### config.mk
export PLATFORM = asap7
export DESIGN_NAME = tt_um_ccjiaa_count_monitor
export DESIGN_NICKNAME = d
export VERILOG_FILES = /design/src/rtl/tt_um_ccjiaa_count_monitor.sv
export SDC_FILE = /design/constraint.sdc
export NUM_CORES = 1
export LEC_CHECK = 0
export ABC_AREA = 1
export BUFFER_PORTS_ARGS = -buffer_cell BUFx2_ASAP7_75t_R
export CAP_MARGIN = 20
export CORE_ASPECT_RATIO = 1.1
export CORE_MARGIN = 1.5
export CORE_UTILIZATION = 48
export CORNER = BC
export CTS_CLUSTER_DIAMETER = 30
export CTS_CLUSTER_SIZE = 16
export DETAILED_ROUTE_END_ITERATION = 6
export PLACE_DENSITY = 0.81
export SYNTH_ARGS = -nofsm -noshare
export SYNTH_HDL_FRONTEND = slang
export SYNTH_SLANG_ARGS = --single-unit
### constraint.sdc
# times in ps, capacitances in fF
create_clock -name clk -period 254 [get_ports clk]
set_input_delay 25.4 -clock clk [delete_from_list [all_inputs] [get_ports clk]]
set_output_delay 25.4 -clock clk [all_outputs]
set_load 10 [all_outputs]
### src/rtl/tt_um_ccjiaa_count_monitor.sv
// Receive-side checker for an 8-bit load/increment counter bus.
// Predicts the next count value (increment, or load when load_val is nonzero) and
// locks after LOCK_CNT consecutive correct samples. Once locked, every deviation
// raises err_pulse and bumps a saturating error counter.
// Optional build macro CCJIAA_MON_STICKY_EN: FAULT is held until clr_err is asserted.
module tt_um_ccjiaa_count_monitor #(
  parameter int unsigned WIDTH    = 8,
  parameter int unsigned LOCK_CNT = 4,
  parameter int unsigned ERR_W    = 8
) (
  input  logic             clk,
  input  logic             rst_n,
  input  logic             enable,
  input  logic [WIDTH-1:0] count_in,
  input  logic [WIDTH-1:0] load_val,
  input  logic             clr_err,
  output logic             locked,
  output logic             err_pulse,
  output logic             wrap_pulse,
  output logic [ERR_W-1:0] err_count,
  output logic [WIDTH-1:0] last_good
);

  // Match counter needs at least one bit even when LOCK_CNT == 1.
  localparam int unsigned MW = (LOCK_CNT > 1) ? $clog2(LOCK_CNT) : 1;
  localparam logic [MW-1:0] LastMatch = MW'(LOCK_CNT - 1);

  typedef enum logic [1:0] {StIdle, StAcquire, StLocked, StFault} state_e;

  state_e           state_q, state_d;
  logic [WIDTH-1:0] exp_q, exp_d;
  logic             exp_vld_q, exp_vld_d;
  logic [MW-1:0]    match_cnt_q, match_cnt_d;
  logic             err_pulse_q, err_pulse_d;
  logic             wrap_pulse_q, wrap_pulse_d;
  logic [ERR_W-1:0] err_count_q, err_count_d;
  logic [WIDTH-1:0] last_good_q, last_good_d;
  logic             err_inc;
  logic             match;

  assign match = exp_vld_q && (count_in == exp_q);

  // Next-state, prediction and pulse generation.
  always_comb begin
    state_d      = state_q;
    exp_d        = exp_q;
    exp_vld_d    = exp_vld_q;
    match_cnt_d  = match_cnt_q;
    err_pulse_d  = 1'b0;
    wrap_pulse_d = 1'b0;
    last_good_d  = last_good_q;
    err_inc      = 1'b0;

    if (!enable) begin
      state_d     = StIdle;
      exp_vld_d   = 1'b0;
      match_cnt_d = '0;
    end else begin
      // A zero load value cannot be told apart from "no load".
      exp_d     = (load_val != '0) ? load_val : count_in + WIDTH'(1);
      exp_vld_d = 1'b1;
      unique case (state_q)
        StIdle: begin
          state_d     = StAcquire;
          match_cnt_d = '0;
        end
        StAcquire: begin
          if (match) begin
            if (match_cnt_q == LastMatch) begin
              state_d     = StLocked;
              match_cnt_d = '0;
            end else begin
              match_cnt_d = match_cnt_q + MW'(1);
            end
          end else begin
            match_cnt_d = '0;
          end
        end
        StLocked: begin
          if (match) begin
            last_good_d  = count_in;
            wrap_pulse_d = (count_in == '0);
          end else begin
            state_d     = StFault;
            err_pulse_d = 1'b1;
            err_inc     = 1'b1;
          end
        end
        StFault: begin
`ifdef CCJIAA_MON_STICKY_EN
          if (clr_err) begin
            state_d     = StAcquire;
            match_cnt_d = '0;
          end
`else
          state_d     = StAcquire;
          match_cnt_d = '0;
`endif
        end
        default: state_d = StIdle;
      endcase
    end

    // Clear wins over a same-cycle increment; increment saturates at all-ones.
    if (clr_err) begin
      err_count_d = '0;
    end else if (err_inc && (err_count_q != '1)) begin
      err_count_d = err_count_q + ERR_W'(1);
    end else begin
      err_count_d = err_count_q;
    end
  end

  // State and output registers.
  always_ff @(posedge clk or negedge rst_n) begin
    if (!rst_n) begin
      state_q      <= StIdle;
      exp_q        <= '0;
      exp_vld_q    <= 1'b0;
      match_cnt_q  <= '0;
      err_pulse_q  <= 1'b0;
      wrap_pulse_q <= 1'b0;
      err_count_q  <= '0;
      last_good_q  <= '0;
    end else begin
      state_q      <= state_d;
      exp_q        <= exp_d;
      exp_vld_q    <= exp_vld_d;
      match_cnt_q  <= match_cnt_d;
      err_pulse_q  <= err_pulse_d;
      wrap_pulse_q <= wrap_pulse_d;
      err_count_q  <= err_count_d;
      last_good_q  <= last_good_d;
    end
  end

  assign locked     = (state_q == StLocked);
  assign err_pulse  = err_pulse_q;
  assign wrap_pulse = wrap_pulse_q;
  assign err_count  = err_count_q;
  assign last_good  = last_good_q;

endmodule

* After elaboration in Yosys (flattened, before gate mapping)
Index checks and enable logic that the tools add are counted.
** Word-level totals
- Bits in registers :: 31
- Input port bits :: 20
- Output and inout bits :: 19
- Logic and storage cells :: 49
** Cells by class
- Add/subtract/negate cells :: 3
- Eq/ne operators :: 10
- Mux-type cells :: 19
- Reduce and logical (&&, ||, !) cells :: 9
** Operators with widths (count)
- $mux W8 :: 3
- $add A8 B1 Y8 const B :: 2
- $mux W2 :: 7
- $ne A3 B3 Y1 const B :: 3
- $eq A8 B8 Y1 :: 1
- $logic_not A8 Y1 :: 1
- $ne A8 B8 Y1 const B :: 1
- $reduce_bool A8 Y1 :: 1
- $mux W1 :: 7
- $eq A2 B2 Y1 const B :: 3
- $pmux W2 S3 :: 1
- $reduce_and A3 Y1 :: 2
- $pmux W2 S2 :: 1
- $ne A3 B2 Y1 const B :: 1
- $add A2 B1 Y2 const B :: 1
- $eq A2 B1 Y1 const B :: 1
- $logic_and A1 B1 Y1 :: 2
- $logic_not A2 Y1 :: 1
- $reduce_bool A2 Y1 :: 1
- $reduce_or A2 Y1 :: 1

* Depth between registers and ports, before layout
Gate-level depths: netlist of the first run.
- Depth after elaboration :: 8
- Gate-level depth with buffers :: 9
- Depth with buffers taken out :: 9

* Worst setup path before layout of the first run
Ideal clock, no wire load.
- Path kind :: register -> register
- From :: reg err_count_q[0] (netlist: err_count[0])
- To :: reg err_count_q[0] (netlist: err_count[0])
- Library setup time :: 15.0 ps
- Data arrival time :: 189.4 ps
- Data required time :: 239.0 ps
- Path slack :: 49.7 ps
- Cell stages (with the launch flop) :: 10
- Buffers on the path :: 0
- Clock period less this slack :: 204.3 ps
- Path through :: DFFASRHQNx1 NOR2x2 NAND2x2 NOR2x2 NAND2x2 NOR2x1 NAND2x1 NAND2x1 AND2x2 NOR2x2
** Between the ends
- Longest elaborated chain between the ends :: 3
- Elaborated cells on any way between the ends :: 6
- Those cells by class :: add/sub: 1; eq/ne: 1; mux: 2; reduce/logical: 2
** Ends and longest elaborated chain
- from (decl) :: line 36 : logic [ERR_W-1:0] err_count_q, err_count_d;
- from (signal assigned) :: line 132 : err_count_q <= err_count_d;
- $add A8 B1 Y8 or $ne A8 B8 Y1 (tied branches) :: line 108, 107
- $mux W8 or $logic_and A1 B1 Y1 (tied branches) :: line 107 : end else if (err_inc && (err_count_q != '1)) begin
- $mux W8 or $reduce_bool A2 Y1 (tied branches)
Several ways; a longest one is shown, not always the timed one. The select of a mux whose other input is x is not followed.
A chain may end at the register's enable or synchronous reset.

* Worst setup path in the final report of the first run
Ends and elaborated chain as after synthesis.

==> impl_metrics.tcl, run 1 <==
set metrics [dict create \
    numCtsBuffers 5 \
    arrival_ps 242 \
    critPathCaptureType "register" \
    drc 0 \
    synth_cell_types 34 \
    num_vias 2025 \
    clk_transition_reported_paths_ps 23 \
    swShare 0.372 \
    yosys_warnings 1 \
    rsz0062_at_grt "no" \
    violations "negative hold slack" \
    maxCapViolations 0 \
    fin_total_pwr_uw 423 \
    path_class "reg2reg" \
    cts_sinks 31 \
    worst_slew_pin_slew_ps 103 \
    clk_path_buf_depth 2 \
    root_buffer "BUFx2" \
    fin_crit_sh 0.845 \
    drive_gt1_frac 0.286 \
    max-vdd-ir-drop_mv 3.53 \
    track_usage 0.0535 \
    timing.fmax_mhz 4660 \
    layout_commonest_cell "BUFx2" \
    period_needed_ps 215 \
    p_sw_uw 157 \
    synth_seq_cells 31 \
    floorplan.initialDensity 0.492 \
    clock_latency_ps 37 \
    r2r_start "err_count[0]$_DFFE_PN0P_" \
    maxSlewHeadroom 0.678 \
    grt_pass1_wl_um 821 \
    die_h_um 11.3 \
    finClkSkew_ps 3.27 \
    status "finished with violations" \
    cp_max_fo 5 \
    clockPowerShare 0.297 \
    combinationalPowerShare 0.312 \
    startpoint "err_count[0]$_DFFE_PN0P_" \
    syn_inst 221 \
    cell_internal_pwr_uw 266 \
    min_path_type "in2async" \
    cts_tree "built" \
    wirelength_m2_um 180 \
    grt_max_degree 32 \
    gp_congestion 0.554 \
    worstRegToRegCells 9 \
    yosysSeqAreaShare 0.395 \
    dr_wl_m4_um 42 \
    required_ps 281 \
    pwr-share-seq 0.391 \
    syn_to_final_growth_pct 21.4 \
    synth_area_um2 29.7 \
    drt_iter0_drc 30 \
    port_buffers 38 \
    slew_violations 0 \
    num_io_pins 39 \
    first_global_vias 1923 \
    worstSetupStartpointType "register" \
    leakage_nw 18.7 \
    finalHoldViolCount 2 \
    die-area_um2 118 \
    final_cell_mix "BUFx2 (50), INVx1 (35), DFFASRHQNx1 (31), TIEHIx1 (31), NOR2x1 (29)" \
    fp.dieW_um 10.5 \
    power_density_mw_per_mm2 11700 \
    gr-total-overflow 0 \
    wl_per_cell_um 1.40 \
    core_area_um2 60.4 \
    fin_worst_hold_slack_ps -0.107 \
    antenna_cells 0 \
    setup_viol 0 \
    wirelength_um 501 \
    via_per_inst 5.67 \
    rows 30 \
    h-tree-depth 2 \
    syn_area_per_cell_um2 0.134 \
    hpwl_um 402 \
    first_pass_iters 2 \
    final_nets 316 \
    ant_nets 0 \
    dr_wl_m3_um 252 \
    tns_ps 0 \
]
-- registers in the layout, indices dropped and copies added, names as in the netlist --
| name | flops |
|---|---|
| err_count | 8 |
| exp_q | 8 |
| last_good | 8 |
| match_cnt_q | 2 |
| state_q | 2 |
| err_pulse | 1 |
| exp_vld_q | 1 |
| wrap_pulse | 1 |
-- through the flow --
step / cells / cell area, um2 / setup WS (ps) / utilization
after global routing: 357 / 36.1 / 33.9 / 0.598
after detailed placement: 344 / 35.0 / 43.7 / 0.579
after floorplan: 251 / 31.0 / 49.7 / -
after CTS: 354 / 35.9 / 41.0 / 0.594
final: 357 / 36.1 / 39.4 / 0.598
after global placement: 344 / 35.0 / 47.3 / 0.579
-- final timing paths --
kind	end	slack [ps]
min reg2reg	err_count[7]$_DFFE_PN0P_	39
min in group clk	exp_q[6]$_DFFE_PN0P_	2
min	err_count[3]$_DFFE_PN0P_	-0.1
max	err_count[0]$_DFFE_PN0P_	39
max in group asynchronous	state_q[0]$_DFFE_PN0P_	229
max reg2reg	err_count[0]$_DFFE_PN0P_	39
-- power groups by stage --
stage | registers (mW) | logic, mW | clock network [mW]
final | 0.165 | 0.132 | 0.126
after global routing | 0.167 | 0.138 | 0.133
after CTS | 0.166 | 0.132 | 0.127
after detailed placement | 0.170 | 0.131 | 0
after global placement | 0.170 | 0.130 | 0
after floorplan | 0.169 | 0.106 | 0
-- repair_timing --
item	4_1_cts	5_1_grt
resized for setup	0	0
setup buffers	0	0
endpoints found under the hold margin	2	3
hold buffers	2	3
-- critical path, stage by stage, from the launching register on --
cell,delay [ps]
DFFASRHQNx1,61
NOR2x2,22
NAND2x2,18
NOR2x2,12
NAND2x2,13
NOR2x1,14
NAND2x1,21
NAND2x1,12
AND2x2,21
NOR2x2,7
-- Yosys cell counts --
library cell / count / share of area
XOR2x1: 1 / 0.0059
INVx4: 1 / 0.0029
NOR2x1: 29 / 0.085
AOI22x1: 3 / 0.015
DFFASRHQNx1: 31 / 0.40
OR5x1: 1 / 0.0039
AO21x1: 16 / 0.047
BUFx6f: 2 / 0.0098
INVx2: 3 / 0.0059
NAND2x1: 25 / 0.074
XOR2x2: 5 / 0.027
OA21x2: 3 / 0.010
OR4x1: 2 / 0.0069
NAND2x2: 3 / 0.015
NAND3x2: 1 / 0.0098
AND4x1: 2 / 0.0069
NAND3x1: 5 / 0.027
XNOR2x2: 4 / 0.022
TIEHIx1: 1 / 0.0015
AOI21x1: 11 / 0.043
NOR2x2: 5 / 0.025
AO21x2: 1 / 0.0034
BUFx3: 1 / 0.0029
OR2x2: 1 / 0.0029
OR3x1: 3 / 0.0088
BUFx4f: 1 / 0.0039
XNOR2x1: 2 / 0.012
AND4x2: 1 / 0.0039
INVx1: 35 / 0.052
BUFx2: 1 / 0.0025
NOR3x1: 1 / 0.0054
AND3x1: 8 / 0.024
OAI21x1: 6 / 0.024
AND2x2: 6 / 0.018
-- cell families (layout without fill, tap and decap cells) --
family	after synthesis	count (layout)	share of synthesized area
AO/OA/AOI/OAI	40	40	0.142
XOR/XNOR	12	12	0.0662
buffers and inverters	44	90	0.0795
flip-flops	31	31	0.395
other	1	31	0.00147
AND/OR/NAND/NOR	93	93	0.315
-- cell type report --
cell class	instances	area, um2
repair buffers	43	3.13
tie cells	31	1.36
inverters	39	1.79
multi-input cells	145	15.6
clock buffers	8	0.744
fillers	343	24.3
flip-flops and latches	31	11.8
well taps	60	1.75
-- metal layers --
metal	track usage	part of all wire
M7	0	0
M6	0	0
M5	0.0215	0.048
M4	0.0231	0.084
M3	0.113	0.50
M2	0.103	0.36
Note: power is estimated with default switching activity, not from simulation.
==> inputs of run 2 (changes only) <==
--- a/config.mk
+++ b/config.mk
@@ -15,7 +15,7 @@
 export CTS_CLUSTER_DIAMETER = 30
 export CTS_CLUSTER_SIZE = 16
 export DETAILED_ROUTE_END_ITERATION = 6
-export PLACE_DENSITY = 0.81
+export PLACE_DENSITY = 0.84
 export SYNTH_ARGS = -nofsm -noshare
 export SYNTH_HDL_FRONTEND = slang
 export SYNTH_SLANG_ARGS = --single-unit
==> constraint.sdc (replaced) <==
# times in ps, capacitances in fF
create_clock -name clk -period 179 [get_ports clk]
set_input_delay 17.9 -clock clk [delete_from_list [all_inputs] [get_ports clk]]
set_output_delay 17.9 -clock clk [all_outputs]
set_load 10 [all_outputs]
==> run 2 against run 1 <==
The run ends with negative setup slack unresolved; cell area increased by 12%; sequential power increased by 40%; setup slack got worse by 48 ps; non-clock buffer count increased by 48; register-to-register slack got worse by 48 ps; routed wire length increased by 13%; largest cell class unchanged; combinational power increased by 78%; total power increased by 52%.
==> impl_metrics.tcl, run 2 (same netlist as run 1, synthesis figures left out) <==
set metrics [dict create \
    final_area_um2 40.5 \
    wirelength_um 568 \
    period_needed_ps 187 \
    root_buffer "BUFx2" \
    required_ps 202 \
    num_vias 2207 \
    num_io_pins 39 \
    first_global_vias 2235 \
    swShare 0.362 \
    syn_to_final_growth_pct 36.4 \
    crit_path_top_delay_cell "DFFASRHQNx1" \
    critical-path-max-stage-delay_ps 50 \
    combinationalPowerShare 0.366 \
    gp_congestion 0.546 \
    worstSetupStartpointType "register" \
    setup_viol 16 \
    register_area_um2 11.8 \
    antenna_cells 0 \
    crit_path_cell_trace "XOR2x1 > AND2x2 > NAND2x2 > INVx2 > NAND2x2 > NOR2x2 > BUFx6f > NOR2x1 > OR2x2" \
    crit_buf_inv 2 \
    clk_transition_reported_paths_ps 23 \
    drive_gt1_frac 0.400 \
    floorplan.initialDensity 0.492 \
    numCtsBuffers 5 \
    cp_max_fo 5 \
    maxCapViolations 0 \
    violations "negative setup slack" \
    gr-total-overflow 0 \
    core_area_um2 60.4 \
    path_class "reg2reg" \
    status "finished with violations" \
    clockPowerShare 0.275 \
    drc 0 \
    tns_ps -73.7 \
    cell_internal_pwr_uw 410 \
    fp.dieW_um 10.5 \
    port_buffers 38 \
    min_path_type "in2reg" \
    grt_pass1_wl_um 978 \
    pwr-share-seq 0.359 \
    finalHoldViolCount 0 \
    wl_per_cell_um 1.40 \
    grt_max_degree 32 \
    max-vdd-ir-drop_mv 4.36 \
    hpwl_um 455 \
    fin_crit_sh 1.05 \
    maxSlewHeadroom 0.683 \
    timing.fmax_mhz 5340 \
    dpl-instance-area_um2 38.0 \
    final_cell_mix "BUFx2 (58), BUFx3 (38), INVx1 (34)" \
    first_pass_iters 3 \
    finClkSkew_ps 4.24 \
    critPathCaptureType "register" \
    leakage_nw 23.7 \
    die-area_um2 118 \
    nFillCells 311 \
    power_density_mw_per_mm2 15800 \
    rsz0062_at_grt "yes" \
    via_per_inst 5.45 \
    layout_commonest_cell "BUFx2" \
    fin_ws_ps -8.36 \
    final_nets 364 \
    ant_nets 0 \
    multi_input_area_um2 15.8 \
    clk_path_buf_depth 2 \
    cts_tree "built" \
    h-tree-depth 2 \
    cts_sinks 31 \
    track_usage 0.0629 \
    rows 30 \
    worst_slew_pin_slew_ps 101 \
    arrival_ps 210 \
    drt_iter0_drc 44 \
    path_common_cell "NAND2x2" \
    die_h_um 11.3 \
    p_sw_uw 232 \
    critPathTopFamily "simple AND/OR/NAND/NOR gates" \
    slew_violations 0 \
    clock_latency_ps 38 \
]
-- run 2: cell count changes in the layout (fill, tap and decap cells not counted), moves of 2 or more --
cell,change
BUFx6f,+2
BUFx2,+8
NOR2x2,+3
BUFx3,+38
NOR2x1,-3
-- run 2: power by group through the flow --
stage / combinational (mW) / clock [mW] / sequential [mW]
2_1_floorplan: 0.152 / 0 / 0.239
3_3_place_gp: 0.217 / 0 / 0.236
3_5_place_dp: 0.219 / 0 / 0.236
4_1_cts: 0.233 / 0.179 / 0.230
5_1_grt: 0.244 / 0.186 / 0.232
6_report: 0.235 / 0.176 / 0.231
-- run 2: worst paths after layout --
check,start,to,slack (ps),depth (start not counted)
max,exp_q[1]$_DFFE_PN0P_,state_q[0]$_DFFE_PN0P_,-8,9
min,count_in[6],last_good[6]$_DFFE_PN0P_,4,2
max reg2reg,exp_q[1]$_DFFE_PN0P_,state_q[0]$_DFFE_PN0P_,-8,9
min reg2reg,err_count[7]$_DFFE_PN0P_,err_count[7]$_DFFE_PN0P_,40,1
max in group asynchronous,rst_n,last_good[5]$_DFFE_PN0P_,151,2
min in group asynchronous,rst_n,last_good[2]$_DFFE_PN0P_,8,2
-- run 2: repair_timing --
item,in CTS,in global routing
gates resized for setup,1,4
setup buffers,5,2
setup endpoints to repair,15,17
hold endpoints to repair,40,0
gates cloned,1,0
hold buffers,13,0
pin swaps,18,4
-- run 2: area by class of cell --
cell class / count / area share
Clock buffer: 8 / 0.0183
Inverter: 39 / 0.0446
Sequential cell: 31 / 0.290
Timing Repair Buffer: 91 / 0.181
Tie cell: 31 / 0.0335
Tap cell: 60 / 0.0432
Multi-Input combinational cell: 145 / 0.390
-- run 2: worst register-to-register path, stage by stage, from the launching register on --
cell and delay, ps:
DFFASRHQNx1 50, XOR2x1 21, AND2x2 17, NAND2x2 10, INVx2 9, NAND2x2 11
NOR2x2 14, BUFx6f 19, NOR2x1 8, OR2x2 14
-- run 2: metal layers --
metal | up-vias | routed length [um] | track usage
M7 | - | 0 | 0
M1 | 900 | - | -
M5 | 0 | 16 | 0.0157
M6 | 0 | 0 | 0
M3 | 107 | 303 | 0.139
M4 | 20 | 53 | 0.0255
M2 | 1180 | 194 | 0.124
-- run 2: metrics by stage --
| step | cells | hold slack [ps] | setup WS, ps | total power [mW] | utilization |
|---|---|---|---|---|---|
| floorplan | 251 | 0.997 | -22.3 | 0.391 | - |
| global placement | 376 | 29.5 | -1.88 | 0.453 | 0.629 |
| detailed placement | 376 | 29.8 | -4.39 | 0.455 | 0.629 |
| CTS | 403 | 2.93 | -7.65 | 0.642 | 0.665 |
| global route | 405 | 2.10 | -13.4 | 0.662 | 0.671 |
| finish | 405 | 4.03 | -8.36 | 0.642 | 0.671 |
==> inputs of run 3 (changes only) <==
--- a/config.mk
+++ b/config.mk
@@ -19,3 +19,4 @@
 export SYNTH_ARGS = -nofsm -noshare
 export SYNTH_HDL_FRONTEND = slang
 export SYNTH_SLANG_ARGS = --single-unit
+export TNS_END_PERCENT = 1
==> run 3 against run 2 <==
Final cell count grew 0.49%; the run still ends with negative setup slack unresolved; critical path type unchanged; die area is the same; via count grew 2.7%.
==> impl_metrics.tcl, run 3 (same netlist as run 1, synthesis figures left out) <==
set metrics [dict create \
    status "finished with violations" \
    violations "negative setup slack" \
    first_pass_iters 2 \
    leakage_nw 23.5 \
    grt_max_degree 32 \
    fin_util 0.673 \
    critPathTopFamily "flip-flops" \
    wirelength_um 574 \
    finClkSkew_ps 3.65 \
    crit_path_cell_trace "XOR2x1 > AND2x2 > NAND2x2 > BUFx3 > OAI21x1 > OAI21x1 > NAND2x1 > NAND2x1" \
    fin_ws_ps -6.06 \
    antenna_cells 0 \
    port_buffers 38 \
    whs_path_depth 3 \
    regToRegSetupSlack_ps -6 \
    maxCapViolations 0 \
    fp.dieW_um 10.5 \
    root_buffer "BUFx2" \
    worstSetupStartpointType "register" \
    grt_pass1_wl_um 934 \
    power_density_mw_per_mm2 16100 \
    crit_buf_inv 1 \
    swShare 0.364 \
    final_cell_mix "BUFx2 (56), BUFx3 (41), INVx1 (34)" \
    h-tree-depth 2 \
    die-area_um2 118 \
    combinationalPowerShare 0.365 \
    critPathCaptureType "register" \
    clockPowerShare 0.284 \
    fin_worst_hold_slack_ps 4.42 \
    nFillCells 304 \
    hpwl_um 443 \
    crit_path_top_delay_cell "DFFASRHQNx1" \
    die_h_um 11.3 \
    dp.cells 377 \
    cts_sinks 31 \
    pre_cts_slack_ps -6.67 \
    dpl-instance-area_um2 37.9 \
    cp_max_fo 5 \
    rsz0062_at_grt "yes" \
    drt_iter0_drc 46 \
    maxSlewHeadroom 0.666 \
    pwr-share-seq 0.351 \
    layout_commonest_cell "BUFx2" \
    num_vias 2266 \
    period_needed_ps 185 \
    first_global_vias 2127 \
    floorplan.initialDensity 0.492 \
    tns_ps -60.8 \
    p_sw_uw 238 \
    clk_transition_reported_paths_ps 23 \
    timing.fmax_mhz 5400 \
    max-vdd-ir-drop_mv 4.15 \
    gp_congestion 0.543 \
    worst_slew_pin_slew_ps 107 \
    clk_path_buf_depth 2 \
    clock_latency_ps 38 \
    path_class "reg2reg" \
    critical-path-max-stage-delay_ps 50 \
    instances_no_fill 407 \
    min_path_type "in2reg" \
    final_area_um2 40.6 \
    drc 0 \
    syn_to_final_growth_pct 36.8 \
    required_ps 204 \
    numCtsBuffers 5 \
    drive_gt1_frac 0.398 \
    setup_viol 16 \
    slew_violations 0 \
    fin_crit_sh 1.03 \
    rows 30 \
    finalHoldViolCount 0 \
    fin_total_pwr_uw 655 \
    cts_tree "built" \
    arrival_ps 210 \
    wl_per_cell_um 1.41 \
    cell_internal_pwr_uw 417 \
    ant_nets 0 \
    worstRegToRegCells 8 \
    crit_cells 8 \
    core_area_um2 60.4 \
    via_per_inst 5.57 \
    track_usage 0.0602 \
    num_io_pins 39 \
    gr-total-overflow 0 \
    final_nets 366 \
]
[run 3: path summary, 6_finish.rpt]
kind                                           from                  endpoint
setup / recovery               exp_q[1]$_DFFE_PN0P_  err_count[1]$_DFFE_PN0P_
hold / removal                          load_val[2]      exp_q[2]$_DFFE_PN0P_
setup reg to reg               exp_q[1]$_DFFE_PN0P_  err_count[1]$_DFFE_PN0P_
hold reg to reg            err_count[7]$_DFFE_PN0P_  err_count[7]$_DFFE_PN0P_
max in group asynchronous                     rst_n      exp_q[6]$_DFFE_PN0P_
min in group asynchronous                     rst_n  err_count[7]$_DFFE_PN0P_
[run 3: per-layer routing]
metal / up-vias / wire (um) / track usage
M7: - / 0 / 0
M6: 0 / 0 / 0
M5: 0 / 17 / 0.0165
M4: 21 / 50 / 0.0242
M3: 138 / 298 / 0.129
M2: 1203 / 208 / 0.122
M1: 904 / - / -
[run 3: power by group through the flow]
| stage | clock network, mW | logic, mW | registers, mW |
|---|---|---|---|
| 3_5_place_dp | 0 | 0.222 | 0.236 |
| 6_report | 0.186 | 0.239 | 0.230 |
| 3_3_place_gp | 0 | 0.220 | 0.235 |
| 2_1_floorplan | 0 | 0.151 | 0.239 |
| 4_1_cts | 0.187 | 0.229 | 0.230 |
| 5_1_grt | 0.196 | 0.248 | 0.231 |
[run 3: worst reg2reg max path, stage by stage, from the launching register on]
cell,delay (ps)
DFFASRHQNx1,50
XOR2x1,22
AND2x2,18
NAND2x2,10
BUFx3,15
OAI21x1,10
OAI21x1,26
NAND2x1,11
NAND2x1,9
[run 3: repair_timing]
| action | CTS | global route |
|---|---|---|
| setup endpoints to repair | 16 | 17 |
| hold buffers | 11 | 1 |
| endpoints found under the hold margin | 37 | 1 |
| pin swaps | 4 | 16 |
| cloned | 0 | 1 |
| gates resized for setup | 0 | 4 |
| setup buffers | 4 | 5 |
[run 3: area by class of cell]
cell class	instances	area, um2	area share
Clock buffer	8	0.787	0.0194
Inverter	39	1.81	0.0445
Multi-Input combinational cell	145	15.7	0.386
Sequential cell	31	11.8	0.289
Tap cell	60	1.75	0.0430
Tie cell	31	1.36	0.0334
Timing Repair Buffer	93	7.52	0.185
